$ cat src/rtl/pipeline_hazard_ctrl_if.sv
// Hazard-control bundle: decode/EX/MEM hazard sources in, pipeline enables, bubbles and status out.
// The slave side is the hazard controller; the master side is the core datapath.
interface pipeline_hazard_ctrl_if #(
  parameter int unsigned STALL_CNT_W = 16
);
  logic [4:0]             id_rs;
  logic [4:0]             id_rt;
  logic                   id_use_rs;
  logic                   id_use_rt;
  logic                   ex_mem_read;
  logic [4:0]             ex_dst_reg;
  logic                   mem_redirect;
  logic                   mem_dmem_access;
  logic                   dmem_ready;
  logic                   imem_ready;

  logic                   pc_wren;
  logic                   fd_wren;
  logic                   de_wren;
  logic                   em_wren;
  logic                   mw_wren;
  logic                   fd_bubble;
  logic                   de_bubble;
  logic                   em_bubble;
  logic                   mw_bubble;
  logic [1:0]             state;
  logic [STALL_CNT_W-1:0] stall_cycles;
  logic                   dmem_timeout;

  modport master (
    output id_rs, id_rt, id_use_rs, id_use_rt, ex_mem_read, ex_dst_reg,
           mem_redirect, mem_dmem_access, dmem_ready, imem_ready,
    input  pc_wren, fd_wren, de_wren, em_wren, mw_wren,
           fd_bubble, de_bubble, em_bubble, mw_bubble,
           state, stall_cycles, dmem_timeout
  );

  modport slave (
    input  id_rs, id_rt, id_use_rs, id_use_rt, ex_mem_read, ex_dst_reg,
           mem_redirect, mem_dmem_access, dmem_ready, imem_ready,
    output pc_wren, fd_wren, de_wren, em_wren, mw_wren,
           fd_bubble, de_bubble, em_bubble, mw_bubble,
           state, stall_cycles, dmem_timeout
  );
endinterface

$ cat src/rtl/pipeline_hazard_ctrl.sv
// Central sequencer of the 5-stage pipeline: stage write enables, NOP bubble selects,
// data-memory wait tracking with timeout halt, and a saturating stall-cycle counter.
module pipeline_hazard_ctrl #(
  parameter int unsigned TIMEOUT     = 64,
  parameter int unsigned STALL_CNT_W = 16
) (
  input  logic                        clk,
  input  logic                        reset_n,
  pipeline_hazard_ctrl_if.slave       bus
);

  localparam logic [1:0] ST_RUN      = 2'd0;
  localparam logic [1:0] ST_MEM_WAIT = 2'd1;
  localparam logic [1:0] ST_HALT     = 2'd2;

  localparam int unsigned            WAIT_W    = 16;
  localparam logic [WAIT_W-1:0]      WAIT_LAST = WAIT_W'(TIMEOUT - 1);
  localparam logic [STALL_CNT_W-1:0] STALL_MAX = '1;

  logic [1:0]             r_state;
  logic [1:0]             w_next_state;
  logic [WAIT_W-1:0]      r_wait_cnt;
  logic [WAIT_W-1:0]      w_next_wait_cnt;
  logic [STALL_CNT_W-1:0] r_stall_cycles;
  logic                   r_dmem_timeout;
  logic                   w_set_timeout;
  logic                   w_load_use;
  logic                   w_dmem_stall;

  logic w_pc_wren, w_fd_wren, w_de_wren, w_em_wren, w_mw_wren;
  logic w_fd_bubble, w_de_bubble, w_em_bubble, w_mw_bubble;

  // r0 is hardwired zero, so a load targeting it never creates a dependency
  always_comb begin
    w_load_use = bus.ex_mem_read && (bus.ex_dst_reg != 5'd0) &&
                 ((bus.id_use_rs && (bus.id_rs == bus.ex_dst_reg)) ||
                  (bus.id_use_rt && (bus.id_rt == bus.ex_dst_reg)));
  end

  // Next-state, wait counter and pipeline control
  always_comb begin
    w_next_state    = r_state;
    w_next_wait_cnt = r_wait_cnt;
    w_set_timeout   = 1'b0;
    w_dmem_stall    = 1'b0;
    w_pc_wren       = 1'b1;
    w_fd_wren       = 1'b1;
    w_de_wren       = 1'b1;
    w_em_wren       = 1'b1;
    w_mw_wren       = 1'b1;
    w_fd_bubble     = 1'b0;
    w_de_bubble     = 1'b0;
    w_em_bubble     = 1'b0;
    w_mw_bubble     = 1'b0;

    case (r_state)
      ST_RUN: begin
        if (bus.mem_dmem_access && !bus.dmem_ready) begin
          w_dmem_stall    = 1'b1;
          w_next_state    = ST_MEM_WAIT;
          w_next_wait_cnt = WAIT_W'(1);
        end
      end
      ST_MEM_WAIT: begin
        if (!bus.dmem_ready) begin
          w_dmem_stall = 1'b1;
          if (r_wait_cnt == WAIT_LAST) begin
            w_next_state  = ST_HALT;
            w_set_timeout = 1'b1;
          end else begin
            w_next_wait_cnt = r_wait_cnt + WAIT_W'(1);
          end
        end else begin
          w_next_state    = ST_RUN;
          w_next_wait_cnt = '0;
        end
      end
      ST_HALT: begin
        w_pc_wren = 1'b0;
        w_fd_wren = 1'b0;
        w_de_wren = 1'b0;
        w_em_wren = 1'b0;
        w_mw_wren = 1'b0;
      end
      default: begin
        w_next_state    = ST_RUN;
        w_next_wait_cnt = '0;
      end
    endcase

    // Hazard priority: dmem wait freezes up to EM, redirect squashes the three younger stages
    if (r_state != ST_HALT) begin
      if (w_dmem_stall) begin
        w_pc_wren   = 1'b0;
        w_fd_wren   = 1'b0;
        w_de_wren   = 1'b0;
        w_em_wren   = 1'b0;
        w_mw_bubble = 1'b1;
      end else if (bus.mem_redirect) begin
        w_fd_bubble = 1'b1;
        w_de_bubble = 1'b1;
        w_em_bubble = 1'b1;
      end else if (w_load_use) begin
        w_pc_wren   = 1'b0;
        w_fd_wren   = 1'b0;
        w_de_bubble = 1'b1;
      end else if (!bus.imem_ready) begin
        w_pc_wren   = 1'b0;
        w_fd_bubble = 1'b1;
      end
    end
  end

  // State, wait counter, stall counter and sticky timeout
  always_ff @(posedge clk) begin
    if (!reset_n) begin
      r_state        <= ST_RUN;
      r_wait_cnt     <= '0;
      r_stall_cycles <= '0;
      r_dmem_timeout <= 1'b0;
    end else begin
      r_state    <= w_next_state;
      r_wait_cnt <= w_next_wait_cnt;
      if ((r_state != ST_HALT) && !w_pc_wren && (r_stall_cycles != STALL_MAX)) begin
        r_stall_cycles <= r_stall_cycles + STALL_CNT_W'(1);
      end
      if (w_set_timeout) begin
        r_dmem_timeout <= 1'b1;
      end
    end
  end

  assign bus.pc_wren      = w_pc_wren;
  assign bus.fd_wren      = w_fd_wren;
  assign bus.de_wren      = w_de_wren;
  assign bus.em_wren      = w_em_wren;
  assign bus.mw_wren      = w_mw_wren;
  assign bus.fd_bubble    = w_fd_bubble;
  assign bus.de_bubble    = w_de_bubble;
  assign bus.em_bubble    = w_em_bubble;
  assign bus.mw_bubble    = w_mw_bubble;
  assign bus.state        = r_state;
  assign bus.stall_cycles = r_stall_cycles;
  assign bus.dmem_timeout = r_dmem_timeout;

endmodule

$ cat src/flat_wrapper.sv
// flat-port wrapper written by rule: the top's interface ports become plain ports
module pipeline_hazard_ctrl_flat 
#(
  parameter int unsigned TIMEOUT     = 64,
  parameter int unsigned STALL_CNT_W = 16
)
  (clk, reset_n, bus_id_rs, bus_id_rt, bus_id_use_rs, bus_id_use_rt, bus_ex_mem_read, bus_ex_dst_reg, bus_mem_redirect, bus_mem_dmem_access, bus_dmem_ready, bus_imem_ready, bus_pc_wren, bus_fd_wren, bus_de_wren, bus_em_wren, bus_mw_wren, bus_fd_bubble, bus_de_bubble, bus_em_bubble, bus_mw_bubble, bus_state, bus_stall_cycles, bus_dmem_timeout);
  pipeline_hazard_ctrl_if #(.STALL_CNT_W(STALL_CNT_W)) bus_i ();
  input  logic clk;
  input  logic reset_n;
  input wire logic [$bits(bus_i.id_rs)-1:0] bus_id_rs;
  input wire logic [$bits(bus_i.id_rt)-1:0] bus_id_rt;
  input wire logic [$bits(bus_i.id_use_rs)-1:0] bus_id_use_rs;
  input wire logic [$bits(bus_i.id_use_rt)-1:0] bus_id_use_rt;
  input wire logic [$bits(bus_i.ex_mem_read)-1:0] bus_ex_mem_read;
  input wire logic [$bits(bus_i.ex_dst_reg)-1:0] bus_ex_dst_reg;
  input wire logic [$bits(bus_i.mem_redirect)-1:0] bus_mem_redirect;
  input wire logic [$bits(bus_i.mem_dmem_access)-1:0] bus_mem_dmem_access;
  input wire logic [$bits(bus_i.dmem_ready)-1:0] bus_dmem_ready;
  input wire logic [$bits(bus_i.imem_ready)-1:0] bus_imem_ready;
  output wire logic [$bits(bus_i.pc_wren)-1:0] bus_pc_wren;
  output wire logic [$bits(bus_i.fd_wren)-1:0] bus_fd_wren;
  output wire logic [$bits(bus_i.de_wren)-1:0] bus_de_wren;
  output wire logic [$bits(bus_i.em_wren)-1:0] bus_em_wren;
  output wire logic [$bits(bus_i.mw_wren)-1:0] bus_mw_wren;
  output wire logic [$bits(bus_i.fd_bubble)-1:0] bus_fd_bubble;
  output wire logic [$bits(bus_i.de_bubble)-1:0] bus_de_bubble;
  output wire logic [$bits(bus_i.em_bubble)-1:0] bus_em_bubble;
  output wire logic [$bits(bus_i.mw_bubble)-1:0] bus_mw_bubble;
  output wire logic [$bits(bus_i.state)-1:0] bus_state;
  output wire logic [$bits(bus_i.stall_cycles)-1:0] bus_stall_cycles;
  output wire logic [$bits(bus_i.dmem_timeout)-1:0] bus_dmem_timeout;
  assign bus_i.id_rs = bus_id_rs;
  assign bus_i.id_rt = bus_id_rt;
  assign bus_i.id_use_rs = bus_id_use_rs;
  assign bus_i.id_use_rt = bus_id_use_rt;
  assign bus_i.ex_mem_read = bus_ex_mem_read;
  assign bus_i.ex_dst_reg = bus_ex_dst_reg;
  assign bus_i.mem_redirect = bus_mem_redirect;
  assign bus_i.mem_dmem_access = bus_mem_dmem_access;
  assign bus_i.dmem_ready = bus_dmem_ready;
  assign bus_i.imem_ready = bus_imem_ready;
  assign bus_pc_wren = bus_i.pc_wren;
  assign bus_fd_wren = bus_i.fd_wren;
  assign bus_de_wren = bus_i.de_wren;
  assign bus_em_wren = bus_i.em_wren;
  assign bus_mw_wren = bus_i.mw_wren;
  assign bus_fd_bubble = bus_i.fd_bubble;
  assign bus_de_bubble = bus_i.de_bubble;
  assign bus_em_bubble = bus_i.em_bubble;
  assign bus_mw_bubble = bus_i.mw_bubble;
  assign bus_state = bus_i.state;
  assign bus_stall_cycles = bus_i.stall_cycles;
  assign bus_dmem_timeout = bus_i.dmem_timeout;
  pipeline_hazard_ctrl #(.TIMEOUT(TIMEOUT), .STALL_CNT_W(STALL_CNT_W)) u_core (.clk(clk), .reset_n(reset_n), .bus(bus_i));
endmodule
$ cat config.mk
export PLATFORM = ihp-sg13g2
export DESIGN_NAME = pipeline_hazard_ctrl_flat
export DESIGN_NICKNAME = d
export VERILOG_FILES = /design/src/rtl/pipeline_hazard_ctrl_if.sv /design/src/rtl/pipeline_hazard_ctrl.sv /design/src/flat_wrapper.sv
export SDC_FILE = /design/constraint.sdc
export NUM_CORES = 1
export LEC_CHECK = 0
export ABC_CLOCK_PERIOD_IN_PS = 1600
export BUFFER_PORTS_ARGS = -buffer_cell sg13g2_buf_2
export CORE_ASPECT_RATIO = 1.75
export CORE_MARGIN = 18
export CORE_UTILIZATION = 55
export DETAILED_ROUTE_END_ITERATION = 6
export PLACE_DENSITY = 0.81
export SETUP_SLACK_MARGIN = 0.1
export SLEW_MARGIN = 15
export SYNTH_ARGS = -nofsm -noshare
export SYNTH_HDL_FRONTEND = slang
export SYNTH_SLANG_ARGS = --single-unit
$ cat constraint.sdc
create_clock -name clk -period 1.6 [get_ports clk]
set_clock_uncertainty 0.05 [all_clocks]
set_input_delay 0.24 -clock clk [delete_from_list [all_inputs] [get_ports clk]]
set_output_delay 0.24 -clock clk [all_outputs]
set_load 0.05 [all_outputs]
After elaboration in Yosys (flattened, before gate mapping)
Cells that the tools add are included.
Widths: inputs -> output; s select.
{"block": "totals", "register_bits": 35, "input_bits": 24, "out_inout_bits": 28}
{"block": "classes", "add_sub_neg": 2, "eq_ne": 10, "mux": 40, "bitwise_logic": 1, "n_reduce_logical": 14}
{"operator": "$mux 16", "n": 3}
{"operator": "$pmux 16 s3", "n": 1}
{"operator": "$add 16x1->16 const B", "n": 2}
{"operator": "$mux 1", "n": 31}
{"operator": "$eq 16x6->1 const B", "n": 1}
{"operator": "$ne 16x16->1 const B", "n": 1}
{"operator": "$eq 5x5->1", "n": 2}
{"operator": "$logic_and 1x1->1", "n": 7}
{"operator": "$mux 2", "n": 3}
{"operator": "$pmux 2 s3", "n": 1}
{"operator": "$reduce_and 3->1", "n": 2}
{"operator": "$reduce_bool 5->1", "n": 1}
{"operator": "$ne 3x2->1 const B", "n": 1}
{"operator": "$ne 3x3->1 const B", "n": 1}
{"operator": "$eq 2x1->1 const B", "n": 1}
{"operator": "$eq 2x2->1 const B", "n": 1}
{"operator": "$logic_not 1->1", "n": 2}
{"operator": "$logic_not 2->1", "n": 1}
{"operator": "$ne 2x1->1 const B", "n": 1}
{"operator": "$ne 2x2->1 const B", "n": 1}
{"operator": "$pmux 1 s2", "n": 1}
{"operator": "$logic_or 1x1->1", "n": 1}
{"operator": "$not 1->1", "n": 1}

Logic depth before layout (Yosys ltp)
Gate-level depths: netlist (run 1).
{"block": "depth", "word_depth": 11, "mapped_depth": 7}

Least setup slack after synthesis (run 1)
OpenSTA, ideal clock, no wires.
{"block": "synth_path", "path_type": "reg2out", "start": "reg u_core.r_state[0] (netlist: u_core.bus.state[0])", "end": "out bus_fd_wren", "arrival_time_ps": 1464, "t_required_ps": 1310, "setup_slack_ps": -154, "path_stages_with_launch": 7, "path_cell_list": "dfrbpq_1 -> inv_1 -> a21oi_1 -> or2_1 -> inv_1 -> o21ai_1 -> inv_1"}
{"block": "synth_via", "elab_chain_len": 6, "elab_cells_between_ends": 10, "classes_between": "eq/ne (3); mux (6); reduce/logical (1)"}
{"element": "start: declaration", "line_no": "pipeline_hazard_ctrl.sv:20", "source": "logic [1:0] r_state;"}
{"element": "start signal: assignment", "line_no": "pipeline_hazard_ctrl.sv:122", "source": "r_state <= w_next_state;"}
{"element": "$eq 2x2->1", "line_no": "pipeline_hazard_ctrl.sv:56", "source": "case (r_state)"}
{"element": "$mux 1", "line_no": "pipeline_hazard_ctrl.sv:56"}
{"element": "$mux 1", "line_no": "pipeline_hazard_ctrl.sv:103", "source": "end else if (w_load_use) begin"}
{"element": "$mux 1", "line_no": "pipeline_hazard_ctrl.sv:99", "source": "end else if (bus.mem_redirect) begin"}
{"element": "$mux 1", "line_no": "pipeline_hazard_ctrl.sv:93", "source": "if (w_dmem_stall) begin"}
{"element": "$mux 1 (*)", "line_no": "pipeline_hazard_ctrl.sv:92", "source": "if (r_state != ST_HALT) begin"}
{"element": "end: declaration", "line_no": "flat_wrapper.sv:22", "source": "output wire logic [$bits(bus_i.fd_wren)-1:0] bus_fd_wren;"}
Every way passes the cells marked *; elsewhere a longest branch is shown, timed or not.

Worst setup path after layout (run 1)
{"block": "layout_path", "start": "reg u_core.r_wait_cnt[2]", "end": "reg u_core.r_wait_cnt[5]"}
{"block": "layout_via", "elab_chain_len": 4, "elab_cells_between_ends": 7, "classes_between": "add/sub (1); eq/ne (2); mux (3); reduce/logical (1)"}
{"element": "start: declaration", "line_no": "pipeline_hazard_ctrl.sv:22", "source": "logic [WAIT_W-1:0] r_wait_cnt;"}
{"element": "start signal: assignment", "line_no": "pipeline_hazard_ctrl.sv:123", "source": "r_wait_cnt <= w_next_wait_cnt;"}
{"element": "$add 16x1->16", "line_no": "pipeline_hazard_ctrl.sv:71", "source": "w_next_wait_cnt = r_wait_cnt + WAIT_W'(1);"}
{"element": "$mux 16", "line_no": "pipeline_hazard_ctrl.sv:67", "source": "if (r_wait_cnt == WAIT_LAST) begin"}
{"element": "$mux 16", "line_no": "pipeline_hazard_ctrl.sv:65", "source": "if (!bus.dmem_ready) begin"}
{"element": "$pmux 16 s3", "line_no": "pipeline_hazard_ctrl.sv:56"}
Several ways; a longest one is shown, not always the timed one. The select of a mux whose other input is x is not followed.
A chain may end at the register's enable or synchronous reset.

==> summary.txt, run 1 <==
Drt
  – DRC Markers: 0
  – Detailed Route WL: 8630 um
  – DRT Pass-1 Iters: 4
  – DR vias/cell: 5.53
  – Wire per inst: 22.0 um
  – Post-DRT Antenna Nets: 0
  – Via count: 2167
  – Initial DRC count: 179

Finish
  – Diodes inserted: 0
  – Post-route non-filler standard cell count: 392
  – Area Overhead vs Synth: 29.4%
  – Share of cells above drive strength 1: 0.230
  – Nets: 411
  – Finished Core Util: 0.732

STA
  – Final Hold Vio Count: 0
  – Worst relative slew slack: 0.879
  – Final Cycle Share: 0.922
  – Final setup fails: 0
  – Setup TNS: 0 ns
  – Worst hold margin: 0.163 ns
  – Highest clock rate: 0.678 GHz
  – Unrepaired setup endpoints after global routing: yes
  – Max-fanout violation count: 0
  – Worst-margin pin slew: 0.303 ns
  – Pins Over Slew Limit: 0
  – Tmin final: 1.48 ns

CTS
  – Clock tree buffer depth: 2
  – CTS tree: built
  – H-tree depth: 3
  – CTS Sinks: 35
  – Clock Latency Late Sink: 0.23 ns
  – Post-CTS Hold Fix Bufs: 0
  – CTS Root Cell: buf_4
  – Clock transition at path regs: 0.05 ns
  – CTS buffer count: 9

Min path
  – Hold worst-path end: u_core.bus.dmem_timeout$_SDFFE_PN0P_
  – Worst hold start: reset_n
  – HP Class: in -> reg
  – Worst hold stages: 3

Setup path
  – WP data arrival: 1.53 ns
  – Critical path class: reg -> reg
  – Nature of the critical path startpoint: flop
  – R2r setup slk: 0.12 ns
  – Path depth of the worst reg2reg path: 9
  – CP Max Fanout: 8
  – Reg2reg end: u_core.r_wait_cnt[5]$_SDFFE_PN0P_
  – Worst endpoint required time: 1.65 ns
  – Worst r2r src: u_core.r_wait_cnt[2]$_SDFFE_PN0P_
  – CP Capture Type: flop

Placed design
  – Placer Congestion: 0.477
  – Number of I/O port buffers: 51
  – Hpwl dp: 6640 um
  – Placed Cells: 362

Logic synthesis
  – Syn. warnings: 1
  – Synth Instances: 262
  – Cell Area, Synth: 3960 um2
  – Seq/Total Area, Yosys: 0.433
  – Post-synth cell types: 32
  – Syn_area_per_cell: 15.1 um2
  – Synthesized flop and latch total: 35

Global routing
  – First-pass GRT wire length: 12900 um
  – Vias in the first global route: 2131
  – Remaining global-route overflow: 0
  – Initial antenna violation count: 0
  – GRT Util Overall: 0.0815
  – Largest net degree at the start of global routing: 9

Power
  – Total power: 1.82 mW
  – PD cells: 356 nW/um2
  – Leak: 135 nW
  – Peak supply drop: 5.87 mV

Floorplanning
  – I/O Pins: 52
  – Tapcells: 0
  – Rows: 29
  – Core area: 7000 um2
  – Die area: 14800 um2
  – Chip height: 148 um
  – Horiz. Die Dim: 100 um
  – Initial core utilization: 0.565

Status
  – Status: complete, no violations

Flow run
  – Total of max-cap violations: 0
==> cell families (layout without fill, tap and decap cells) <==
group	count (synthesis)	count (layout)	share of synthesized area
AO/OA/AOI/OAI	39	39	0.0968
XOR/XNOR	23	23	0.0844
buffers and inverters	33	129	0.0532
flip-flops	35	35	0.433
multiplexers	9	9	0.0413
other	1	35	0.00183
AND/OR/NAND/NOR	122	122	0.289
==> per-stage QoR <==
stage                     cell area [um2]  setup slack [ns]
final                                5120             0.124
after global routing                 5120            0.0202
after CTS                            4990             0.102
after detailed placement             4800          -0.00165
after global placement               4800            0.0449
after floorplan                      4220             0.104
==> state kept, by name (all words and copies together) (netlist names) <==
signal                   count
u_core.r_wait_cnt           16
u_core.bus.dmem_timeout      1
u_core.bus.stall_cycles     16
u_core.bus.state             2
==> synthesized netlist by cell type, drive strengths merged <==
library cell,number,share of area
a21o,6,0.019
a21oi,22,0.052
a22oi,1,0.0027
and2,12,0.028
and3,3,0.0096
and4,2,0.0073
buf,8,0.019
dfrbpq,35,0.43
inv,25,0.034
mux2,9,0.041
nand2,10,0.019
nand2b,2,0.0046
nand3,14,0.032
nand4,9,0.025
nor2,39,0.072
nor2b,1,0.0023
nor3,13,0.033
nor4,8,0.030
o21ai,10,0.023
or2,5,0.012
or3,2,0.0069
or4,2,0.0073
tiehi,1,0.0018
xnor2,10,0.037
xor2,13,0.048
==> placed cells by master, fill, tap and decap left out, types with 2 or more instances in the layout <==
cell | Yosys | final
xor2_1 | 13 | 13
nor4_2 | 3 | 5
nor3_1 | 11 | 11
tiehi | 1 | 35
buf_1 | 7 | 31
or4_1 | 2 | 2
nand3_1 | 14 | 14
xnor2_1 | 10 | 10
a21oi_1 | 21 | 20
or2_1 | 4 | 3
a21o_1 | 6 | 6
dfrbpq_1 | 35 | 28
nor2_1 | 39 | 39
dfrbpq_2 | 0 | 7
o21ai_1 | 10 | 10
nand2_1 | 9 | 9
a21oi_2 | 1 | 2
nor4_1 | 5 | 3
buf_2 | 0 | 54
nor3_2 | 2 | 2
nand2b_1 | 2 | 2
and2_1 | 12 | 12
or2_2 | 1 | 2
buf_4 | 0 | 14
nand4_1 | 9 | 9
and4_1 | 2 | 2
mux2_1 | 9 | 9
and3_1 | 3 | 3
inv_1 | 25 | 29
==> where the power goes <==
group | total [mW] | switching [mW] | internal, mW
clock | 0.439 | 0.210 | 0.229
combinational | 0.180 | 0.117 | 0.0628
sequential | 1.20 | 0.00710 | 1.19
total | 1.82 | 0.334 | 1.49
==> worst max-delay path, stage by stage, from the launching register on <==
cell	delay, ns
dfrbpq_2	0.20
and4_1	0.19
nand3_1	0.16
buf_1	0.11
buf_2	0.09
nor4_2	0.15
buf_4	0.17
nor3_1	0.06
xnor2_1	0.10
nor2_1	0.06
==> what timing repair did <==
| action | 4_1_cts | 5_1_grt |
|---|---|---|
| resized for setup | 1 | 7 |
| setup endpoints to repair | 5 | 26 |
| pin swaps | 2 | 10 |
| setup buffers | 2 | 12 |
| endpoints found under the hold margin | 0 | 0 |
==> worst max-delay path by stage <==
stage                                                 start                                  endpoint  slack, ns
final                     u_core.r_wait_cnt[2]$_SDFFE_PN0P_         u_core.r_wait_cnt[5]$_SDFFE_PN0P_       0.12
after CTS                                 bus_ex_dst_reg[0]                               bus_fd_wren       0.10
after global routing      u_core.r_wait_cnt[3]$_SDFFE_PN0P_         u_core.r_wait_cnt[5]$_SDFFE_PN0P_       0.02
after detailed placement                  bus_ex_dst_reg[0]  u_core.bus.stall_cycles[10]$_SDFFE_PN0P_     -0.002
after global placement                    bus_ex_dst_reg[0]  u_core.bus.stall_cycles[10]$_SDFFE_PN0P_       0.04
after floorplan            u_core.bus.state[1]$_SDFFE_PN0P_                               bus_fd_wren       0.10
==> routing by layer <==
layer	wire length [um]	part of all wire	vias up	track usage
Metal5	39	0.0045	-	0
Metal4	727	0.084	4	0.00319
Metal3	2460	0.28	107	0.0925
Metal2	5400	0.63	912	0.246
Metal1	-	-	1144	-
==> cell type report <==
class	instances	area [um2]
Tie cell	35	254
Timing Repair Buffer	88	773
Clock inverter	5	27.2
Sequential cell	35	1730
Fill cell	365	1880
Multi-Input combinational cell	193	2060
Inverter	25	138
Clock buffer	11	145
Note: power is estimated with default switching activity, not from simulation.
==> inputs of run 2 (changes only) <==
--- a/config.mk
+++ b/config.mk
@@ -8,9 +8,10 @@
 export ABC_CLOCK_PERIOD_IN_PS = 1600
 export BUFFER_PORTS_ARGS = -buffer_cell sg13g2_buf_2
 export CORE_ASPECT_RATIO = 1.75
-export CORE_MARGIN = 18
+export CORE_MARGIN = 25
 export CORE_UTILIZATION = 55
 export DETAILED_ROUTE_END_ITERATION = 6
+export HOLD_SLACK_MARGIN = 0.08
 export PLACE_DENSITY = 0.81
 export SETUP_SLACK_MARGIN = 0.1
 export SLEW_MARGIN = 15
==> summary.txt, run 2 (synthesis gave the netlist of run 1 again) <==
Setup path
  – CP Max Fanout: 5
  – Crit-path most repeated cell: buf_2
  – Nature of the critical path startpoint: input port
  – Cell Chain, Critical Path: buf_2 -> xor2_1 -> nor4_2 -> a22oi_1 -> or2_2 -> o21ai_1 -> inv_1 -> buf_2
  – Worst r2r src: u_core.r_wait_cnt[2]$_SDFFE_PN0P_
  – CP delay by family, top: simple AND/OR/NAND/NOR gates
  – Slowest cell on crit path: or2_2
  – WP data arrival: 1.14 ns
  – Critical path class: in -> out
  – CP Capture Type: primary output
  – Max stage delay on crit path: 0.18 ns
  – Reg2reg end: u_core.r_wait_cnt[15]$_SDFFE_PN0P_
  – WP buf/inv: 3
  – Path depth of the worst reg2reg path: 7
  – Worst endpoint required time: 1.31 ns
  – R2r setup slk: 0.19 ns

STA
  – Tmin final: 1.43 ns
  – Worst relative slew slack: 0.876
  – Setup TNS: 0 ns
  – Max-fanout violation count: 0
  – Unrepaired setup endpoints after global routing: no
  – Worst-margin pin slew: 0.310 ns
  – Pins Over Slew Limit: 0
  – Final setup fails: 0
  – Highest clock rate: 0.700 GHz
  – Final Cycle Share: 0.893
  – Worst hold margin: 0.184 ns
  – Final Hold Vio Count: 0

Finish
  – Nets: 407
  – Area Overhead vs Synth: 29.2%
  – Diodes inserted: 0
  – Finished Core Util: 0.736
  – Commonest cells after routing, fill and taps aside: buf_2, nor2_1, tiehi
  – Share of cells above drive strength 1: 0.229
  – Register area: 1720 um2
  – Area of the multi-input gates: 2050 um2
  – Commonest non-fill, non-tap cell in the layout: buf_2
  – FILL cells: 343

Status
  – Status: complete, no violations

Floorplanning
  – Tapcells: 0
  – I/O Pins: 52
  – Die area: 18500 um2
  – Chip height: 162 um
  – Core area: 6950 um2
  – Initial core utilization: 0.569
  – Rows: 29
  – Horiz. Die Dim: 114 um

Global routing
  – Vias in the first global route: 2088
  – Initial antenna violation count: 0
  – First-pass GRT wire length: 13400 um
  – GRT Util Overall: 0.0674
  – Remaining global-route overflow: 0
  – Largest net degree at the start of global routing: 9

CTS
  – Clock transition at path regs: 0.04 ns
  – CTS tree: built
  – Clock Latency Late Sink: 0.23 ns
  – CTS Sinks: 35
  – CTS buffer count: 9
  – Clock tree buffer depth: 2
  – H-tree depth: 3
  – CTS Root Cell: buf_4
  – Post-CTS Hold Fix Bufs: 0

Power
  – Total power: 1.83 mW
  – Leak: 136 nW
  – PD cells: 359 nW/um2
  – Peak supply drop: 3.06 mV

Drt
  – DR vias/cell: 5.53
  – DRC Markers: 0
  – DRT Pass-1 Iters: 4
  – Via count: 2147
  – Post-DRT Antenna Nets: 0
  – Detailed Route WL: 8610 um
  – Wire per inst: 22.2 um
  – Initial DRC count: 172

Placed design
  – Number of I/O port buffers: 51
  – Placer Congestion: 0.537
  – Hpwl dp: 6840 um

Min path
  – Worst hold stages: 3
  – HP Class: in -> reg
  – Worst hold start: reset_n
  – Hold worst-path end: u_core.bus.state[1]$_SDFFE_PN0P_

Flow run
  – Total of max-cap violations: 0
-- run 2: changes by cell type in the layout (fill, tap and decap cells not counted), sizes merged --
cell  delta
buf      -4
-- run 2: worst max-delay path by stage --
stage,from,endpoint,cells past startpoint
floorplan,u_core.bus.state[1]$_SDFFE_PN0P_,bus_fd_wren,6
global placement,bus_ex_dst_reg[0],bus_pc_wren,8
detailed placement,bus_ex_dst_reg[0],u_core.bus.stall_cycles[11]$_SDFFE_PN0P_,9
CTS,u_core.r_wait_cnt[2]$_SDFFE_PN0P_,u_core.r_wait_cnt[15]$_SDFFE_PN0P_,6
global route,u_core.bus.stall_cycles[6]$_SDFFE_PN0P_,u_core.bus.stall_cycles[3]$_SDFFE_PN0P_,8
finish,bus_ex_dst_reg[0],bus_fd_wren,8
-- run 2: where the power goes --
part	switching [mW]	internal, mW
logic	0.119	0.0644
registers	0.00622	1.19
clock network	0.219	0.229
total	0.344	1.49
-- run 2: stage by stage --
stage	cell area, um2	cells	setup slack [ns]
after global placement	4790	361	0.0699
final	5110	388	0.171
after floorplan	4220	296	0.104
after CTS	4990	379	0.109
after detailed placement	4790	361	0.0345
after global routing	5110	388	0.0896
-- run 2: layout make-up --
class	count	area share
Tie cell	35	0.0497
Multi-Input combinational cell	193	0.401
Inverter	25	0.0270
Clock buffer	11	0.0284
Timing Repair Buffer	84	0.151
Sequential cell	35	0.337
Clock inverter	5	0.00533
-- run 2: worst min-delay path: cells and delay by family --
family                 cells  cell delay, ns
buffers and inverters      2            0.14
AOI/OAI and AO/OA          1            0.06
-- run 2: layer usage --
layer	vias up	GRT usage	wire (um)
Metal5	-	0	7
Metal4	2	0.00102	455
Metal3	80	0.0836	2850
Metal2	936	0.197	5300
Metal1	1129	-	-
-- run 2: what timing repair did --
| action | in CTS | in global routing |
|---|---|---|
| pin swaps | 2 | 10 |
| gates cloned | 0 | 0 |
| resized for setup | 0 | 8 |
| hold endpoints to repair | 0 | 0 |
| setup buffers | 2 | 9 |
| endpoints found under the setup margin | 5 | 25 |
